--- config.mk ---
export PLATFORM = ihp-sg13g2
export DESIGN_NAME = prm_edge_scan_sched
export DESIGN_NICKNAME = d
export VERILOG_FILES = /design/src/rtl/prm_edge_scan_sched.sv
export SDC_FILE = /design/constraint.sdc
export NUM_CORES = 1
export LEC_CHECK = 0
export BUFFER_PORTS_ARGS = -buffer_cell sg13g2_buf_2
export CORE_MARGIN = 25
export CORE_UTILIZATION = 45
export CTS_CLUSTER_DIAMETER = 60
export DETAILED_ROUTE_END_ITERATION = 8
export PLACE_DENSITY_LB_ADDON = 0.1
export SLEW_MARGIN = 10
export SYNTH_ARGS = -nofsm -noshare
export SYNTH_HDL_FRONTEND = slang
export SYNTH_SLANG_ARGS = --single-unit
--- constraint.sdc ---
create_clock -name clk -period 4.2 [get_ports clk]
set_clock_uncertainty 0.1 [all_clocks]
set_input_delay 0.63 -clock clk [delete_from_list [all_inputs] [get_ports clk]]
set_output_delay 0.63 -clock clk [all_outputs]
set_load 0.005 [all_outputs]
--- src/rtl/prm_edge_scan_sched.sv ---
// Walks a run of check vectors through a combinational obstacle checker and packs its mask bits into WORD_W-bit words.
// One vector per cycle; the first word is ready min(count, WORD_W) cycles after a request is accepted.
// When the output register is still occupied as a new word completes, the scan stalls; optional hit counter under PRM_SCHED_HITCNT_EN.
module prm_edge_scan_sched #(
    parameter int VEC_W  = 15,
    parameter int CNT_W  = 16,
    parameter int WORD_W = 32
) (
    input  logic              clk,
    input  logic              rst_n,
    input  logic              req_valid,
    output logic              req_ready,
    input  logic [VEC_W-1:0]  req_base,
    input  logic [CNT_W-1:0]  req_count,
    input  logic              abort,
    output logic [VEC_W-1:0]  chk_vec,
    input  logic              chk_mask,
    output logic              out_valid,
    input  logic              out_ready,
    output logic [WORD_W-1:0] out_word,
    output logic [5:0]        out_nbits,
    output logic              out_last,
`ifdef PRM_SCHED_HITCNT_EN
    output logic [CNT_W-1:0]  hit_cnt,
`endif
    output logic              busy,
    output logic              done
);
    localparam int IDX_W = $clog2(WORD_W);

    typedef enum logic [1:0] {S_IDLE, S_SCAN, S_DRAIN, S_DONE} state_t;

    state_t              state_q, state_d;
    logic [CNT_W-1:0]    cnt_left;
    logic [WORD_W-1:0]   acc;
    logic [IDX_W-1:0]    acc_n;
    logic                accept, sample, need_load, stall, last_vec, kill;

    assign last_vec  = (cnt_left == CNT_W'(1));
    assign kill      = abort && (state_q != S_IDLE);
    assign req_ready = (state_q == S_IDLE);
    assign busy      = (state_q != S_IDLE);
    assign done      = (state_q == S_DONE);

    always_ff @(posedge clk or negedge rst_n) begin
        if (!rst_n) state_q <= S_IDLE;
        else        state_q <= state_d;
    end

    always_comb begin
        state_d   = state_q;
        accept    = 1'b0;
        sample    = 1'b0;
        need_load = 1'b0;
        stall     = 1'b0;
        if (kill) begin
            state_d = S_IDLE;
        end else begin
            case (state_q)
                S_IDLE: begin
                    if (req_valid) begin
                        accept  = 1'b1;
                        state_d = (req_count == '0) ? S_DONE : S_SCAN;
                    end
                end
                S_SCAN: begin
                    // A completed word can only be pushed if the holding register frees up this cycle.
                    need_load = (acc_n == IDX_W'(WORD_W - 1)) || last_vec;
                    stall     = need_load && out_valid && !out_ready;
                    sample    = !stall;
                    if (sample && last_vec) state_d = S_DRAIN;
                end
                S_DRAIN: begin
                    if (out_ready) state_d = S_DONE;
                end
                default: state_d = S_IDLE;
            endcase
        end
    end

    always_ff @(posedge clk or negedge rst_n) begin
        if (!rst_n) begin
            chk_vec   <= '0;
            cnt_left  <= '0;
            acc       <= '0;
            acc_n     <= '0;
            out_valid <= 1'b0;
            out_word  <= '0;
            out_nbits <= '0;
            out_last  <= 1'b0;
        end else begin
            if (accept) begin
                chk_vec  <= req_base;
                cnt_left <= req_count;
                acc      <= '0;
                acc_n    <= '0;
            end
            if (sample) begin
                chk_vec  <= chk_vec + VEC_W'(1);
                cnt_left <= cnt_left - CNT_W'(1);
                if (need_load) begin
                    acc   <= '0;
                    acc_n <= '0;
                end else begin
                    acc[acc_n] <= chk_mask;
                    acc_n      <= acc_n + IDX_W'(1);
                end
            end
            if (kill) begin
                out_valid <= 1'b0;
            end else if (sample && need_load) begin
                out_valid <= 1'b1;
                out_word  <= acc | (WORD_W'(chk_mask) << acc_n);
                out_nbits <= 6'(acc_n) + 6'd1;
                out_last  <= last_vec;
            end else if (out_ready) begin
                out_valid <= 1'b0;
            end
        end
    end

`ifdef PRM_SCHED_HITCNT_EN
    always_ff @(posedge clk or negedge rst_n) begin
        if (!rst_n)                                   hit_cnt <= '0;
        else if (accept)                              hit_cnt <= '0;
        else if (sample && chk_mask && hit_cnt != '1) hit_cnt <= hit_cnt + CNT_W'(1);
    end
`endif

endmodule

# Word level (Yosys, flattened, before mapping)
# Index checks and enable logic that the tools add are counted.
# Widths: inputs -> output; s select.
[totals]
register_bits = 110
input_bits = 37
out_inout_bits = 58
word_cells = 71
[classes]
add_sub_neg = 4
order_cmp = 2
eq_ne = 8
shift = 1
n_mux = 29
bitwise = 2
n_reduce_logical = 16
[op_table]
columns = ["cell", "count"]
rows = [
  ["$mux 32", 3],
  ["$bwmux 32", 1],
  ["$mux 16", 2],
  ["$or 32x32->32", 1],
  ["$shl 1x5->32", 1],
  ["$mux 15", 2],
  ["$eq 16x1->1 const B", 1],
  ["$logic_not 16->1", 1],
  ["$sub 16x1->16 const B", 1],
  ["$add 15x1->15 const B", 1],
  ["$mux 5", 3],
  ["$mux 1", 11],
  ["$mux 2", 5],
  ["$add 5x1->6 const B", 1],
  ["$logic_and 1x1->1", 6],
  ["$lt 5x6->1 const B", 1],
  ["$ne 3x3->1 const B", 2],
  ["$pmux 2 s3", 1],
  ["$add 5x1->5 const B", 1],
  ["$demux 1 s5", 1],
  ["$eq 5x5->1 const B", 1],
  ["$ge 5x1->1 const B", 1],
  ["$eq 2x2->1 const B", 2],
  ["$reduce_bool 2->1", 2],
  ["9 further kinds", 10],
]

# Depth between registers and ports, before layout
# Gate-level depths: netlist of run 1.
[depth]
depth_word = 10
mapped_depth = 10
ltp_nobuf = 6

# Least setup slack after synthesis of run 1
# Ideal clock, no wire load.
[synth_path]
kind = "input port to flip-flop"
startpoint = "input port out_ready"
endpoint = "register acc[10]"
setup_ns = 0.130
t_arrival_ns = 1.473
required_ns = 3.970
slack_ns = 2.498
path_stages = 9
n_path_buf = 3
path_cell_list = "nand2b_1 -> and3_1 -> buf_1 -> nor2_1 -> nor2b_2 -> buf_8 -> buf_4 -> o21ai_1 -> o21ai_1"
[synth_between]
elab_chain_cells = 6
[synth_rtl]
columns = ["item", "line", "rtl"]
rows = [
  ["start: declaration", "19", "input logic out_ready,"],
  ["$logic_not 1->1", "69", "stall = need_load && out_valid && !out_ready;"],
  ["$logic_and 1x1->1", "69", ""],
  ["$logic_not 1->1", "70", "sample = !stall;"],
  ["$mux 1", "59", "case (state_q)"],
  ["$mux 1", "56", "if (kill) begin"],
  ["$mux 32", "98", "if (sample) begin"],
  ["end signal: indexed assignment", "105", "acc[acc_n] <= chk_mask;"],
  ["end: declaration", "35", "logic [WORD_W-1:0] acc;"],
]
# No other way between the ends.
# A chain may end at the register's enable or synchronous reset.

# Worst setup path after layout of run 1
[layout_path]
startpoint = "register cnt_left[4]"
endpoint = "register acc[22]"
[layout_between]
elab_chain_cells = 8
elab_cells_between_ends = 11
cone_classes = "1 x eq/ne; 6 x mux; 4 x reduce/logical"
[layout_rtl]
columns = ["item", "line", "rtl"]
rows = [
  ["start: declaration", "34", "logic [CNT_W-1:0] cnt_left;"],
  ["start signal: assignment", "94", "cnt_left <= req_count;"],
  ["start signal: assignment", "100", "cnt_left <= cnt_left - CNT_W'(1);"],
  ["$eq 16x1->1 *", "39", "assign last_vec = (cnt_left == CNT_W'(1));"],
  ["$logic_or 1x1->1 *", "68", "need_load = (acc_n == IDX_W'(WORD_W - 1)) || last_vec;"],
  ["$logic_and 1x1->1 (2 in a row)", "69", ""],
  ["$logic_not 1->1", "70", ""],
  ["$mux 1", "59", ""],
  ["$mux 1", "56", ""],
  ["$mux 32 *", "98", ""],
]
# Mark *: on every way between the ends. The rest lies on a longest branch, timed or not.

==> impl_metrics.tcl, run 1 <==
set metrics [dict create \
    metal3_usage 0.119 \
    violations "fanout limit" \
    grt_setup_unrepaired "no" \
    die_x_um 204 \
    area_delta_synth_final_pct 13.8 \
    irDropWorstVdd_v 0.00234 \
    post_drt_via_cell_ratio 6.37 \
    tapCellCount 0 \
    hpwl_after_dpl_um 17800 \
    post-route-min-period_ns 2.25 \
    report.final.slew_viol_count 0 \
    fillCellCount 1322 \
    drcViolationCount 0 \
    number_of_max_fanout_violations_in_the_final_report 1 \
    drt-wirelength-per-cell_um 28.4 \
    cts_hold_repair.buffers 0 \
    maxCapViolCount 0 \
    rows 40 \
    syn_nets 721 \
    layout_net_count 841 \
    finalSetupViolCount 0 \
    hold_path_class "reg2reg" \
    synth_top_area_share 0.508 \
    r2r_slack_ns 1.95 \
    hold_path_end "acc[31]" \
    crit_path_max_fanout 8 \
    worstSetupPathType "reg2reg" \
    tritoncts_num_sinks 110 \
    tightestPinTransition_ns 0.649 \
    timing_hold_violations_final 0 \
    metal2_usage 0.185 \
    crit_family "buffers and inverters" \
    grt_first_pass_wirelength_um 35800 \
    drt_pass1_iterations 5 \
    pwr_density_cell_nw_per_um2 275 \
    finish.instance_area_sq_um 12100 \
    worst_r2r_path_depth 10 \
    post_route_cells_drive_above_1_share 0.149 \
    crit_buf_inv 4 \
    regToRegStartpoint "cnt_left[4]" \
    maxClockFrequency_ghz 0.444 \
    crit_required_ns 4.26 \
    finalNonFillerCells 804 \
    timing.max_slew.rel_slack 0.741 \
    seq_area_frac_synth 0.508 \
    finalWeightedCongestion 0.544 \
    netlist_area_before_placement_sq_um 10600 \
    routed-via-count 5122 \
    grt-ovfl-total 0 \
    drt_wl_total_um 22800 \
    grt_start_max_net_pins 17 \
    synth_area_leaders "sg13g2_dfrbpq_1 (51%), sg13g2_o21ai_1 (11%), sg13g2_nand2_1 (7.0%), sg13g2_a21oi_1 (4.4%), sg13g2_and2_1 (4.2%)" \
    htreeDepth 4 \
    synth-warning-count 1 \
    placement.io_buffers 94 \
    worstPathArrival_ns 2.31 \
    num_io_pins 95 \
    top_usage_layer "Metal2" \
    numPlacedInstances 785 \
    post_cts_resize_count 0 \
    postSynthAreaPerCell_sq_um 15.5 \
    r2r-end "acc[22]" \
    number_of_global_route_vias_before_repair 5187 \
    worst_setup_hold_path_clk_slew_ns 0.03 \
    tot_gr_track_use 0.0742 \
    dpl_cell_area_sq_um 11300 \
    tritoncts.num_buffers 17 \
    cts_root_buffer "sg13g2_buf_8" \
    final.period_utilization 0.536 \
    synth_seq_cells 110 \
    startpoint_types "flop" \
    clk_latency_ns 0.30 \
    timing.hold.worst_path_depth 1 \
    drt_iter0_drc 241 \
    die_y_um 204 \
    critical_path.most_common_cell "sg13g2_buf_1" \
    cts-root-to-sink-buffers 2 \
    timing.setup.tns_ns 0 \
    antenna_viol_nets_final 0 \
    worst_hold_startpoint "acc[31]" \
    floorplan.die_area_sq_um 41400 \
    placeable_core_region_sq_um 23100 \
    critPathMaxStageDelay_ns 0.31 \
    static-leakage-power_nw 752 \
    initial_utilization 0.460 \
    cts_setup_buffers 0 \
    antenna_violations_before_repair 0 \
    timing.critical_path.cells "or4_1 -> nor4_2 -> a221oi_1 -> buf_1 -> nor2b_2 -> buf_1 -> buf_1 -> buf_1 -> o21ai_1 -> o21ai_1" \
    endpoint_kind "flop" \
    postSynthCellCount 684 \
    use_metal4 0 \
    timing.critical_path.slowest_stage_cell "sg13g2_or4_1" \
    synth_area_leader_cell "sg13g2_dfrbpq_1" \
    antenna-diode-count 0 \
    yosys.cell_types.count 34 \
    run_status "finished, violations left" \
    cts_tree "built" \
]
==> cells by family (layout without fill, tap and decap cells) <==
group / Yosys count / in the layout / synth area share
and+or+nand+nor: 267 / 267 / 0.218
DFF: 110 / 110 / 0.508
AOI/OAI and AO/OA: 214 / 214 / 0.193
muxes: 1 / 1 / 0.00171
xor gates and xnor gates: 4 / 4 / 0.00547
buffers and inverters: 88 / 208 / 0.0737
==> layout by cell type (no fill, tap or decap), types with 4 or more instances in the layout <==
master | synthesis | routed
sg13g2_a22oi_1 | 14 | 14
sg13g2_nor4_1 | 7 | 7
sg13g2_buf_16 | 0 | 16
sg13g2_dfrbpq_1 | 110 | 110
sg13g2_nand2b_1 | 8 | 8
sg13g2_a21o_1 | 8 | 8
sg13g2_buf_1 | 30 | 64
sg13g2_o21ai_1 | 131 | 131
sg13g2_nor3_1 | 11 | 11
sg13g2_a221oi_1 | 10 | 10
sg13g2_and2_1 | 49 | 49
sg13g2_and3_1 | 4 | 4
sg13g2_nand2_1 | 103 | 103
sg13g2_buf_2 | 11 | 94
sg13g2_a21oi_1 | 51 | 51
sg13g2_nor2b_1 | 10 | 10
sg13g2_inv_1 | 31 | 33
sg13g2_nor2_1 | 31 | 31
sg13g2_nand3_1 | 20 | 20
==> synth_stat cells <==
cell type	number
sg13g2_nand3b_1	3
sg13g2_xor2_1	2
sg13g2_and2_1	49
sg13g2_a221oi_1	10
sg13g2_nand3_1	20
sg13g2_nor3_1	11
sg13g2_nor2_1	31
sg13g2_nand2_2	3
sg13g2_inv_1	31
sg13g2_nand2_1	103
sg13g2_dfrbpq_1	110
sg13g2_a21o_1	8
sg13g2_buf_4	9
sg13g2_or2_1	3
sg13g2_o21ai_1	131
sg13g2_nand2b_2	1
sg13g2_and4_1	1
sg13g2_nand4_1	3
sg13g2_and3_1	4
sg13g2_xnor2_1	2
sg13g2_buf_8	7
sg13g2_buf_2	11
sg13g2_nor2b_1	10
sg13g2_nand2b_1	8
sg13g2_nor4_1	7
sg13g2_a22oi_1	14
sg13g2_buf_1	30
sg13g2_or3_1	2
sg13g2_nor4_2	3
sg13g2_mux2_1	1
sg13g2_a21oi_1	51
sg13g2_or4_1	3
sg13g2_nor3_2	1
sg13g2_nor2b_2	1
==> sequential cells by signal, indices dropped and copies added (netlist names) <==
name / flops
out_nbits: 6
out_valid: 1
acc_n: 5
chk_vec: 15
out_last: 1
acc: 32
state_q: 2
cnt_left: 16
out_word: 32
==> where the power goes <==
part           switching, mW  total, mW  internal, mW
Combinational          0.434      0.693         0.259
Sequential             0.117       1.76          1.64
Clock                  0.297      0.869         0.571
Total                  0.848       3.32          2.47
==> how the worst max path moves through the flow <==
| stage | startpoint | to | slack, ns | depth (start not counted) |
|---|---|---|---|---|
| 3_5_place_dp | abort | acc[13] | 1.82 | 11 |
| 5_1_grt | cnt_left[11] | cnt_left[14] | 1.76 | 9 |
| 4_1_cts | cnt_left[4] | cnt_left[14] | 1.98 | 9 |
| 3_3_place_gp | abort | acc[20] | 1.89 | 11 |
| 6_report | cnt_left[4] | acc[22] | 1.95 | 10 |
| 2_1_floorplan | out_ready | acc[10] | 2.50 | 9 |
==> final cells by class <==
type	instances	area, sq um	area share
clock buffers	17	749	0.0621
clock inverters	2	10.9	0.000902
inverters	31	169	0.0140
multi-input cells	486	4440	0.368
flip-flops and latches	110	5390	0.446
repair buffers	158	1320	0.109
==> per-layer routing <==
layer   vias up  wire length [um]
Metal2     2370             11900
Metal5        -                 0
Metal3       95             10300
Metal1     2657                 -
Metal4        0               587
==> per-stage QoR <==
step / hold slack (ns) / total power, mW / setup slack [ns] / utilization
2_1_floorplan: 0.159 / 2.28 / 2.50 / -
3_3_place_gp: 0.168 / 2.45 / 1.89 / 0.490
3_5_place_dp: 0.170 / 2.46 / 1.82 / 0.490
4_1_cts: 0.181 / 3.34 / 1.98 / 0.523
5_1_grt: 0.194 / 3.47 / 1.76 / 0.523
6_report: 0.179 / 3.32 / 1.95 / 0.523
Note: power is estimated with default switching activity, not from simulation.
==> run 2, diff against run 1 <==
- clock period: 4.2 -> 2.3 ns (I/O delays scaled with it)
==> run 2 against run 1 <==
Net effect:
- the flow still finishes with violations (fanout limit)
- register-to-register slack got worse by 1.7 ns
- worst hold slack worse by 0.052 ns
- first-iteration DRC count is 49% higher
- core utilization rose by 0.47 points
- critical path depth shrank 1
- power increased by 83%
- combinational power rose by 86%
- critical path type unchanged
- largest power group unchanged
- highest routed layer is now Metal5
==> impl_metrics.tcl, run 2 (synthesis gave the netlist of run 1 again) <==
set metrics [dict create \
    timing_hold_violations_final 0 \
    post_drt_via_cell_ratio 6.43 \
    rows 40 \
    layout_net_count 852 \
    timing.hold.worst_path_depth 3 \
    initial_utilization 0.460 \
    maxClockFrequency_ghz 0.498 \
    startpoint_types "flop" \
    number_of_max_fanout_violations_in_the_final_report 1 \
    finalNonFillerCells 815 \
    crit_required_ns 2.37 \
    htreeDepth 4 \
    die_y_um 204 \
    hold_path_class "in2reg" \
    report.final.slew_viol_count 0 \
    placeable_core_region_sq_um 23100 \
    worst_r2r_path_depth 9 \
    post-route-min-period_ns 2.01 \
    tot_gr_track_use 0.0749 \
    violations "fanout limit" \
    post_cts_resize_count 0 \
    grt_setup_unrepaired "no" \
    layout_common_cells "sg13g2_o21ai_1 (131), sg13g2_dfrbpq_1 (110), sg13g2_nand2_1 (103)" \
    drt_pass1_iterations 4 \
    cts_root_buffer "sg13g2_buf_8" \
    tritoncts_num_sinks 110 \
    finalSetupViolCount 0 \
    r2r-end "acc[10]" \
    cts_setup_buffers 0 \
    timing.setup.tns_ns 0 \
    worst_setup_hold_path_clk_slew_ns 0.03 \
    finalWeightedCongestion 0.553 \
    drt_iter0_drc 359 \
    drt-wirelength-per-cell_um 28.3 \
    floorplan.die_area_sq_um 41400 \
    tapCellCount 0 \
    grt_first_pass_wirelength_um 36200 \
    tightestPinTransition_ns 0.596 \
    static-leakage-power_nw 737 \
    grt_start_max_net_pins 17 \
    placement.io_buffers 94 \
    placement.setup.worst_slack_ns 0.314 \
    crit_path_max_fanout 8 \
    worstPathArrival_ns 2.08 \
    antenna_violations_before_repair 0 \
    clk_latency_ns 0.29 \
    hpwl_after_dpl_um 18500 \
    maxCapViolCount 0 \
    tritoncts.num_buffers 17 \
    run_status "finished, violations left" \
    hold_path_end "cnt_left[6]" \
    startpoint "cnt_left[4]" \
    endpoint_kind "flop" \
    area_delta_synth_final_pct 14.8 \
    commonest_non_fill_non_tap_cell_in_the_layout "sg13g2_o21ai_1" \
    cts_hold_repair.buffers 0 \
    cts_tree "built" \
    antenna-diode-count 0 \
    worst_hold_startpoint "req_count[6]" \
    finish.instance_area_sq_um 12200 \
    final.period_utilization 0.873 \
    number_of_global_route_vias_before_repair 5283 \
    reg.largest.list "acc x32, out_word x32, cnt_left x16" \
    r2r_slack_ns 0.29 \
    regToRegStartpoint "cnt_left[4]" \
    post_route_cells_drive_above_1_share 0.156 \
    drcViolationCount 0 \
    routed-via-count 5238 \
    num_io_pins 95 \
    pwr_density_cell_nw_per_um2 499 \
    irDropWorstVdd_v 0.00487 \
    drt_wl_total_um 23100 \
    die_x_um 204 \
    worstSetupPathType "reg2reg" \
    dpl_cell_area_sq_um 11400 \
    numPlacedInstances 796 \
    timing.max_slew.rel_slack 0.762 \
    final_critical_path_setup_slack_ns 0.292 \
    cts-root-to-sink-buffers 2 \
    p_total_mw 6.08 \
    antenna_viol_nets_final 0 \
    grt-ovfl-total 0 \
]
[run 2: changes by cell type in the layout (fill, tap and decap cells not counted), sizes merged]
cell / change
buf: +11
[run 2: critical path, cell delays in order, from the launching register on]
cell and delay [ns]:
sg13g2_dfrbpq_1 0.21, sg13g2_or4_1 0.19, sg13g2_nor4_2 0.07, sg13g2_a221oi_1 0.45
sg13g2_buf_1 0.26, sg13g2_buf_1 0.21, sg13g2_buf_1 0.17, sg13g2_and2_1 0.12
sg13g2_o21ai_1 0.07, sg13g2_o21ai_1 0.04
[run 2: final cells by class]
class                   count  area [sq um]
fillers                  1360         10900
multi-input cells         486          4440
repair buffers            169          1430
inverters                  31           169
clock inverters             2          10.9
clock buffers              17           749
flip-flops and latches    110          5390
[run 2: worst max-delay path by stage]
stage	end	slack, ns	cells past startpoint
after floorplan	cnt_left[6]	0.83	8
after global placement	chk_vec[12]	0.39	7
after detailed placement	acc[10]	0.31	9
after CTS	acc[1]	0.30	9
after global routing	acc[1]	0.15	9
final	acc[10]	0.29	9
[run 2: per-stage QoR]
stage | util | hold WS (ns)
after detailed placement | 0.495 | 0.176
after global routing | 0.528 | 0.122
final | 0.528 | 0.127
after CTS | 0.528 | 0.108
after floorplan | - | 0.159
after global placement | 0.495 | 0.172
[run 2: power breakdown]
group | switching, mW | internal [mW] | total (mW)
combinational | 0.805 | 0.485 | 1.29
sequential | 0.217 | 3.00 | 3.22
clock | 0.531 | 1.04 | 1.58
total | 1.55 | 4.53 | 6.08
[run 2: layer usage]
metal,GRT usage,routed length (um)
Metal4,0.000740,665
Metal3,0.117,10100
Metal5,0,18
Metal2,0.190,12200
==> run 3, diff against run 2 <==
- RECOVER_POWER: unset -> 25
==> run 3 against run 2 <==
Net effect:
- the flow still finishes with violations (fanout limit)
- critical path depth stayed put
- register-to-register slack hardly changed
- setup slack better by 0.0025 ns
- non-clock buffer count stayed put
- clock power hardly changed
- design area hardly changed
- first-iteration DRC count is 0.28% lower
- routed wire length hardly changed
- worst hold slack hardly changed
- largest cell class unchanged
==> impl_metrics.tcl, run 3 (synthesis gave the netlist of run 1 again) <==
set metrics [dict create \
    irDropWorstVdd_v 0.00485 \
    num_io_pins 95 \
    timing.setup.tns_ns 0 \
    crit_required_ns 2.37 \
    drt_wl_total_um 23000 \
    timing.critical_path.slowest_stage_cell "sg13g2_a221oi_1" \
    cts_setup_buffers 0 \
    drt_pass1_iterations 4 \
    tapCellCount 0 \
    finalSetupViolCount 0 \
    number_of_max_fanout_violations_in_the_final_report 1 \
    area_delta_synth_final_pct 14.8 \
    clk_latency_ns 0.29 \
    critPathMaxStageDelay_ns 0.45 \
    grt_start_max_net_pins 17 \
    timing.critical_path.cells "or4_1 -> nor4_2 -> a221oi_1 -> buf_1 -> buf_1 -> buf_1 -> and2_1 -> o21ai_1 -> o21ai_1" \
    grt-ovfl-total 0 \
    post-route-min-period_ns 2.01 \
    post_route_cells_drive_above_1_share 0.152 \
    timing_hold_violations_final 0 \
    grt_setup_unrepaired "no" \
    cts_tree "built" \
    finalWeightedCongestion 0.553 \
    hold_path_class "in2reg" \
    run_status "finished, violations left" \
    rows 40 \
    tritoncts_num_sinks 110 \
    placement.io_buffers 94 \
    worstPathArrival_ns 2.08 \
    pwr_density_cell_nw_per_um2 500 \
    endpoint_kind "flop" \
    commonest_non_fill_non_tap_cell_in_the_layout "sg13g2_o21ai_1" \
    post_cts_resize_count 0 \
    maxCapViolCount 0 \
    crit_path_max_fanout 8 \
    cts_hold_repair.buffers 0 \
    numPlacedInstances 796 \
    grt_first_pass_wirelength_um 36200 \
    antenna-diode-count 0 \
    worstSetupPathType "reg2reg" \
    antenna_violations_before_repair 0 \
    number_of_global_route_vias_before_repair 5283 \
    final.period_utilization 0.872 \
    initial_utilization 0.460 \
    cts-root-to-sink-buffers 2 \
    worst_setup_hold_path_clk_slew_ns 0.03 \
    htreeDepth 4 \
    layout_common_cells "sg13g2_o21ai_1 (131), sg13g2_dfrbpq_1 (110), sg13g2_nand2_1 (103)" \
    post_drt_via_cell_ratio 6.42 \
    placeable_core_region_sq_um 23100 \
    drt_iter0_drc 358 \
    static-leakage-power_nw 737 \
    hpwl_after_dpl_um 18500 \
    violations "fanout limit" \
    floorplan.die_area_sq_um 41400 \
    timing.max_slew.rel_slack 0.765 \
    maxClockFrequency_ghz 0.499 \
    routed-via-count 5236 \
    reg.largest.list "acc x32, out_word x32, cnt_left x16" \
    cts_root_buffer "sg13g2_buf_8" \
    tritoncts.num_buffers 17 \
    finalNonFillerCells 815 \
    report.final.slew_viol_count 0 \
    tightestPinTransition_ns 0.590 \
    die_y_um 204 \
    final_core_util 0.528 \
    startpoint_types "flop" \
    drcViolationCount 0 \
    layout_net_count 852 \
    tot_gr_track_use 0.0749 \
    antenna_viol_nets_final 0 \
    drt-wirelength-per-cell_um 28.3 \
    critical_path.most_common_cell "sg13g2_buf_1" \
    die_x_um 204 \
]
run 3: cell count changes in the layout (fill, tap and decap cells not counted):
cell | previous run | this run
sg13g2_buf_2 | 98 | 95
sg13g2_buf_1 | 68 | 71
run 3: worst paths after layout:
path                                   start            to  slack [ns]  depth (start not counted)
max in group asynchronous              rst_n  out_word[27]        1.10                          4
min in group asynchronous              rst_n      acc_n[0]        0.41                          2
worst min register to register  out_word[12]  out_word[12]        0.18                          2
worst max-delay path             cnt_left[4]       acc[10]        0.29                          9
worst min-delay path            req_count[6]   cnt_left[6]        0.13                          3
worst max register to register   cnt_left[4]       acc[10]        0.29                          9
run 3: report_power, final:
group	internal [mW]	total (mW)	switching [mW]
combinational	0.484	1.29	0.804
clock	1.04	1.58	0.533
sequential	3.00	3.22	0.217
run 3: metal layers:
metal | vias up | wire [um] | part of all wire | global-route usage
Metal3 | 135 | 10100 | 0.44 | 0.117
Metal4 | 0 | 775 | 0.034 | 0.000740
Metal5 | - | 0 | 0 | 0
Metal1 | 2683 | - | - | -
Metal2 | 2418 | 12100 | 0.53 | 0.190
run 3: critical path, delay by kind of cell, from the launching register on:
family          cells  cell delay, ns
flops               1            0.21
compound gates      3            0.56
buf+inv             3            0.64
simple gates        3            0.38
run 3: area by class of cell:
class | count | area [sq um]
clock buffer | 17 | 749
clock inverter | 2 | 10.9
fill | 1359 | 10900
inverter | 31 | 169
multi-input combinational | 486 | 4440
sequential | 110 | 5390
timing repair buffer | 169 | 1420
run 3: stage by stage:
stage | instance area (sq um) | hold WS (ns) | setup WS, ns | total power, mW
2_1_floorplan | 10600 | 0.159 | 0.828 | 4.16
3_3_place_gp | 11400 | 0.172 | 0.390 | 4.49
3_5_place_dp | 11400 | 0.176 | 0.314 | 4.53
4_1_cts | 12200 | 0.108 | 0.301 | 6.11
5_1_grt | 12200 | 0.122 | 0.150 | 6.37
6_report | 12200 | 0.127 | 0.295 | 6.08
